## src/rtl/timer_irq.sv

```systemverilog
// Memory-mapped interval timer with reload, sticky overflow status, interrupt line and free-running cycle counter.
// Latency: reads are combinational (0 cycles); writes and counting take effect at the next rising edge.
// Backpressure: none; every bus access completes in its own cycle, so the bus is never stalled.
module timer_irq #(
    parameter logic [31:0] BASE_ADDR = 32'h4000_0000
) (
    input  logic        clk,
    input  logic        reset,
    input  logic        MemRead,
    input  logic        MemWrite,
    input  logic [31:0] Address,
    input  logic [31:0] WriteData,
    output logic [31:0] ReadData,
    output logic        Hit,
    output logic        IRQ
);

    // Word offsets inside the 32-byte window.
    localparam logic [2:0] OFF_TH      = 3'd0;
    localparam logic [2:0] OFF_TL      = 3'd1;
    localparam logic [2:0] OFF_TCON    = 3'd2;
    localparam logic [2:0] OFF_SYSTICK = 3'd5;

    logic [31:0] th;
    logic [31:0] tl;
    logic [31:0] systick;
    logic        en;
    logic        ie;
    logic        st;

    logic [2:0]  off;
    logic        wr_hit;
    logic        wr_th;
    logic        wr_tl;
    logic        wr_tcon;
    logic        tl_max;
    logic        ovf;
    logic        st_set;
    logic        unused_addr_bits;

    // Byte-lane bits are ignored; the window is decoded on the upper 27 bits.
    assign unused_addr_bits = ^Address[1:0];
    assign off              = Address[4:2];
    assign Hit              = (Address[31:5] == BASE_ADDR[31:5]);

    assign wr_hit  = MemWrite & Hit;
    assign wr_th   = wr_hit & (off == OFF_TH);
    assign wr_tl   = wr_hit & (off == OFF_TL);
    assign wr_tcon = wr_hit & (off == OFF_TCON);

    // A software write to TL overrides the counter that cycle, so it also
    // cancels the overflow (no reload, no status set) the old value implied.
    assign tl_max = (tl == 32'hFFFF_FFFF);
    assign ovf    = en & tl_max & ~wr_tl;
    assign st_set = ovf & ie;

    // Level interrupt purely from registers, so it never glitches on bus activity.
    assign IRQ = ie & st;

    // Reload register: software write only.
    always_ff @(posedge clk or negedge reset) begin
        if (!reset) begin
            th <= 32'd0;
        end else if (wr_th) begin
            th <= WriteData;
        end
    end

    // Counter: software write wins, otherwise count and reload from the pre-edge TH on overflow.
    always_ff @(posedge clk or negedge reset) begin
        if (!reset) begin
            tl <= 32'd0;
        end else if (wr_tl) begin
            tl <= WriteData;
        end else if (en) begin
            tl <= tl_max ? th : tl + 32'd1;
        end
    end

    // Control/status: hardware overflow set beats a software clear so no interrupt is lost.
    always_ff @(posedge clk or negedge reset) begin
        if (!reset) begin
            en <= 1'b0;
            ie <= 1'b0;
            st <= 1'b0;
        end else begin
            if (wr_tcon) begin
                en <= WriteData[0];
                ie <= WriteData[1];
            end
            if (st_set) begin
                st <= 1'b1;
            end else if (wr_tcon) begin
                st <= WriteData[2];
            end
        end
    end

    // Free-running cycle counter, read-only.
    always_ff @(posedge clk or negedge reset) begin
        if (!reset) begin
            systick <= 32'd0;
        end else begin
            systick <= systick + 32'd1;
        end
    end

    // Combinational read mux; zero whenever the access is not a read into the window.
    always_comb begin
        ReadData = 32'd0;
        if (MemRead && Hit) begin
            case (off)
                OFF_TH:      ReadData = th;
                OFF_TL:      ReadData = tl;
                OFF_TCON:    ReadData = {29'd0, st, ie, en};
                OFF_SYSTICK: ReadData = systick;
                default:     ReadData = 32'd0;
            endcase
        end
    end

endmodule
```

## config.mk

```make
export PLATFORM = asap7
export DESIGN_NAME = timer_irq
export DESIGN_NICKNAME = d
export VERILOG_FILES = /design/src/rtl/timer_irq.sv
export SDC_FILE = /design/constraint.sdc
export NUM_CORES = 1
export LEC_CHECK = 0
export BUFFER_PORTS_ARGS = -buffer_cell BUFx2_ASAP7_75t_R
export CAP_MARGIN = 5
export CORE_UTILIZATION = 45
export CORNER = WC
export DETAILED_ROUTE_END_ITERATION = 12
export GPL_TIMING_DRIVEN = 0
export MAX_ROUTING_LAYER = M5
export PLACE_DENSITY = 0.69
export SLEW_MARGIN = 20
export SYNTH_ARGS = -nofsm -noshare
export SYNTH_HDL_FRONTEND = slang
export SYNTH_SLANG_ARGS = --single-unit
```

## constraint.sdc

```tcl
# times in ps, capacitances in fF
create_clock -name clk -period 500 [get_ports clk]
set_input_delay 50 -clock clk [delete_from_list [all_inputs] [get_ports clk]]
set_output_delay 50 -clock clk [all_outputs]
set_load 1 [all_outputs]
```

# Word-level counts from Yosys, hierarchy flattened
# Cells that the tools add are included.
# op_classes
addsub	2
eq_ne	5
n_mux	7
n_bitwise	9
n_reduce_logical	4
# op_table
op	n
$mux W32	4
$pmux W32 S4	1
$add A32 B1 Y32 const B	2
$eq A32 B32 Y1 const B	1
$eq A27 B26 Y1 const B	1
$and A1 B1 Y1	8
$reduce_bool A2 Y1	2
$eq A3 B1 Y1 const B	1
$eq A3 B2 Y1 const B	1
$eq A3 B3 Y1 const B	1
$logic_not A3 Y1	1
$mux W1	2
$logic_and A1 B1 Y1	1
$not A1 Y1	1
# totals
regBits	99
in_bits	68

# Longest topological paths before layout
# logic_depth
depth_word	7
ltp_mapped	9

# Worst setup path after synthesis
# Ideal clock, no wire load.
# synth_path
kind	reg-to-reg
start	register systick[0]
end	register systick[31]
arrival_time_ps	528.1
slack_ps	-62.4
path_stages_with_launch	7
path_buffers	0
period_less_slack_ps	562.4
path_cell_list	DFFASRHQNx1 -> OR5x1 -> OR4x1 -> OR3x1 -> OR3x1 -> OR3x1 -> XOR2x2
# synth_via
elab_chain_cells	1
# synth_rtl
element	line_no	text
start: declaration	26	logic [31:0] systick;
start signal: assignment	104	systick <= systick + 32'd1;
$add A32 B1 Y32	104	
# No other way between the ends.
# A chain may end at the register's enable or synchronous reset.

# Worst setup path in the final report
# layout_path
start	register systick[4]
end	register systick[19]
# The elaborated chain is that of the path after synthesis.

==> results by group <==
Clock network
  • Clock Root Buffer: BUFx4
  • Clock buffer depth: 2
  • Worst-Skew Late Latency: 100 ps
  • CTS tree: done
  • Worst-path clk slew: 46 ps
  • Cts bufs inserted: 9
  • H-tree Lvls: 3
  • Clock sink count: 99

Run status
  • Status: finished, violations left
  • Failing checks: negative setup slack

GRT
  • First-pass GRT wire length: 3890 µm
  • Pin count of the biggest net entering global routing: 44
  • Gr ovfl total: 0
  • GRT Resource Usage Total: 0.145
  • Vias in the first global route: 7410

Place
  • Dpl cells: 992
  • # port buffers: 98
  • Pre-CTS WS: -123 ps
  • Dpl hpwl: 1810 µm
  • GPL Wtd Cong: 0.625
  • Placed Area: 111 µm²

Timing
  • Fmax: 1.85 GHz
  • Slew margin rel.: 0.484
  • Final hold violations: 0
  • Clk_skew: 7.74 ps
  • Tcrit/Tclk final: 1.08
  • RSZ-0062 raised after global routing: true
  • Worst-margin pin slew: 165 ps
  • Final setup margin: -40.8 ps
  • Max Transition Viols Final: 0
  • Hold WS: 1.90 ps
  • Min cycle time layout: 541 ps
  • Setup TNS: -520 ps
  • Count of final setup violators: 32

Power
  • Lkg Pwr: 1600 nW
  • Peak VDD IR: 0.00124 V
  • Final Power: 0.273 mW
  • PwrDens: 2230 mW/mm²

Yosys
  • Share of synthesized registers carrying an async set or reset: 1.00
  • Synth Instances: 688
  • Yosys cell types: 40
  • Flops & latches, synth: 99
  • Sequential share of the synthesized area: 0.394
  • Mean post-synth cell area: 0.138 µm²
  • Post-synthesis instance area: 95.2 µm²
  • Largest area contributor in the netlist: DFFASRHQNx1
  • Top FF cell, synth: DFFASRHQNx1
  • Warnings, synthesis: 1
  • Top-area cell type share of the netlist area: 0.394
  • Top cells by area, synth: DFFASRHQNx1 39%, OA21x2 7.3%, NAND2x1 6.6%

Setup path
  • WP data arrival: 613 ps
  • Worst Path Class, Setup: reg -> reg
  • Critical Path Fanout Max: 3
  • Worst Setup Start Kind: register
  • CP endpoint kind: register
  • Req. time, crit path: 572 ps

Drt
  • Highest routed layer: M5
  • Wirelength, routed: 2590 µm
  • WL/cell: 2.31 µm
  • Vias: 8073
  • Routed M3 length: 1330 µm
  • M2 WL: 942 µm
  • Vias per std cell: 7.22
  • Remaining DRCs: 0
  • Router iterations before antenna repair: 4
  • WL M4: 249 µm
  • DRT antenna net count: 0
  • Iter 0 DRT Violations: 138

Cells and area
  • Share of layout cells above drive strength 1: 0.443
  • Reg area: 37.5 µm²
  • Multi-input logic area: 51.8 µm²
  • Filler cells: 1197
  • Final nets: 1075
  • Finished Cell Area: 122 µm²
  • Core Util, Final: 0.591
  • Final cell count without fillers: 1118
  • Antenna diodes: 0
  • Area Growth Syn to Fin: 28.5%

Die
  • Initial core utilization: 0.460
  • Die Height: 16.5 µm
  • DIE AREA: 274 µm²
  • Row count: 53
  • Die span in x: 16.5 µm
  • Total core area: 207 µm²
  • Num ports: 102

Hold path
  • Classification of the worst-slack hold path: in -> async

Job
  • Max Cap Viol: 0
state kept, by name, summed over array words and instances (netlist names):
signal / cells
systick: 32
th: 32
tl: 32
st: 1
en: 1
ie: 1
layout make-up:
| cell class | instances | area share |
|---|---|---|
| tap | 106 | 0.0253 |
| sequential | 99 | 0.307 |
| clock inverter | 5 | 0.00358 |
| multi-input combinational | 479 | 0.423 |
| tie | 99 | 0.0354 |
| clock buffer | 11 | 0.0104 |
| timing repair buffer | 210 | 0.140 |
| buffer | 41 | 0.0313 |
| inverter | 68 | 0.0243 |
final timing paths:
path | from | endpoint | slack [ps] | cells after the start
max | systick[4]$_DFF_PN0_ | systick[19]$_DFF_PN0_ | -41 | 7
min | reset | th[24]$_DFFE_PN0P_ | 2 | 4
max reg2reg | systick[4]$_DFF_PN0_ | systick[19]$_DFF_PN0_ | -41 | 7
min reg2reg | systick[26]$_DFF_PN0_ | systick[26]$_DFF_PN0_ | 94 | 1
max in group asynchronous | reset | systick[7]$_DFF_PN0_ | 402 | 5
min in group clk | WriteData[4] | tl[4]$_DFFE_PN0P_ | 3 | 3
layout by cell type (no fill, tap or decap), types with 3 or more instances in the layout:
master       count
AOI211x1         3
XOR2x2          21
AO32x1           4
OAI22x1          7
OAI21x1         21
OR4x1           13
OR3x1           40
OR5x1           12
AND3x1           5
BUFx2          204
NAND2x1         72
BUFx4            9
AOI22x1          3
AND2x2          13
AO22x1          11
OA22x2           4
BUFx6f          13
AO21x1          20
BUFx3           26
NOR2x1          49
DFFASRHQNx1     99
AOI221x1         3
AOI21x1         14
INVx1           68
OA211x2         40
AND4x1           3
OA21x2          68
AO221x1         14
BUFx12f          3
TIEHIx1         99
OR2x2           13
XNOR2x2          8
cells by family (layout without fill, tap and decap cells):
kind of cell,count (synthesis),after routing,share of synthesized area
and+or+nand+nor,233,233,0.225
AOI/OAI and AO/OA,217,217,0.267
buffers and inverters,109,335,0.0642
DFF,99,99,0.394
xor gates and xnor gates,29,29,0.0489
other,1,99,0.000460
synth_stat cells (all sizes together) (15+ instances only):
cell type	count
OA21	68
OA211	40
INV	68
OR3	41
BUF	41
AO21	20
NOR2	50
NAND2	72
XOR2	21
OAI21	21
OR4	15
DFFASRHQN	99
routing by layer:
layer / global-route usage / vias up
M1: - / 2966
M2: 0.255 / 4499
M3: 0.239 / 522
M4: 0.0217 / 86
M5: 0.0245 / 0
M6: - / 0
M7: - / -
worst max-delay path: stages, from the launching register on:
cell	delay, ps
DFFASRHQNx1	101
OR5x1	90
OR4x2	93
BUFx6f	39
OR3x1	45
OR3x1	52
OR2x2	40
XOR2x2	48
where the power goes:
| group | switching (mW) | internal [mW] | total (mW) | leakage, nW |
|---|---|---|---|---|
| Combinational | 0.0221 | 0.0173 | 0.0407 | 1330 |
| Sequential | 0.0000000284 | 0.127 | 0.128 | 243 |
| Clock | 0.0647 | 0.0403 | 0.105 | 28.5 |
what timing repair did:
action                                 in CTS  in global routing
gates cloned                                0                  3
pin swaps                                  27                 29
setup endpoints to repair                  81                 56
resized for setup                          23                 36
setup buffers                              49                 16
endpoints found under the hold margin     117                  5
hold buffers                               39                  5
Power figures use the tool's default switching activity.
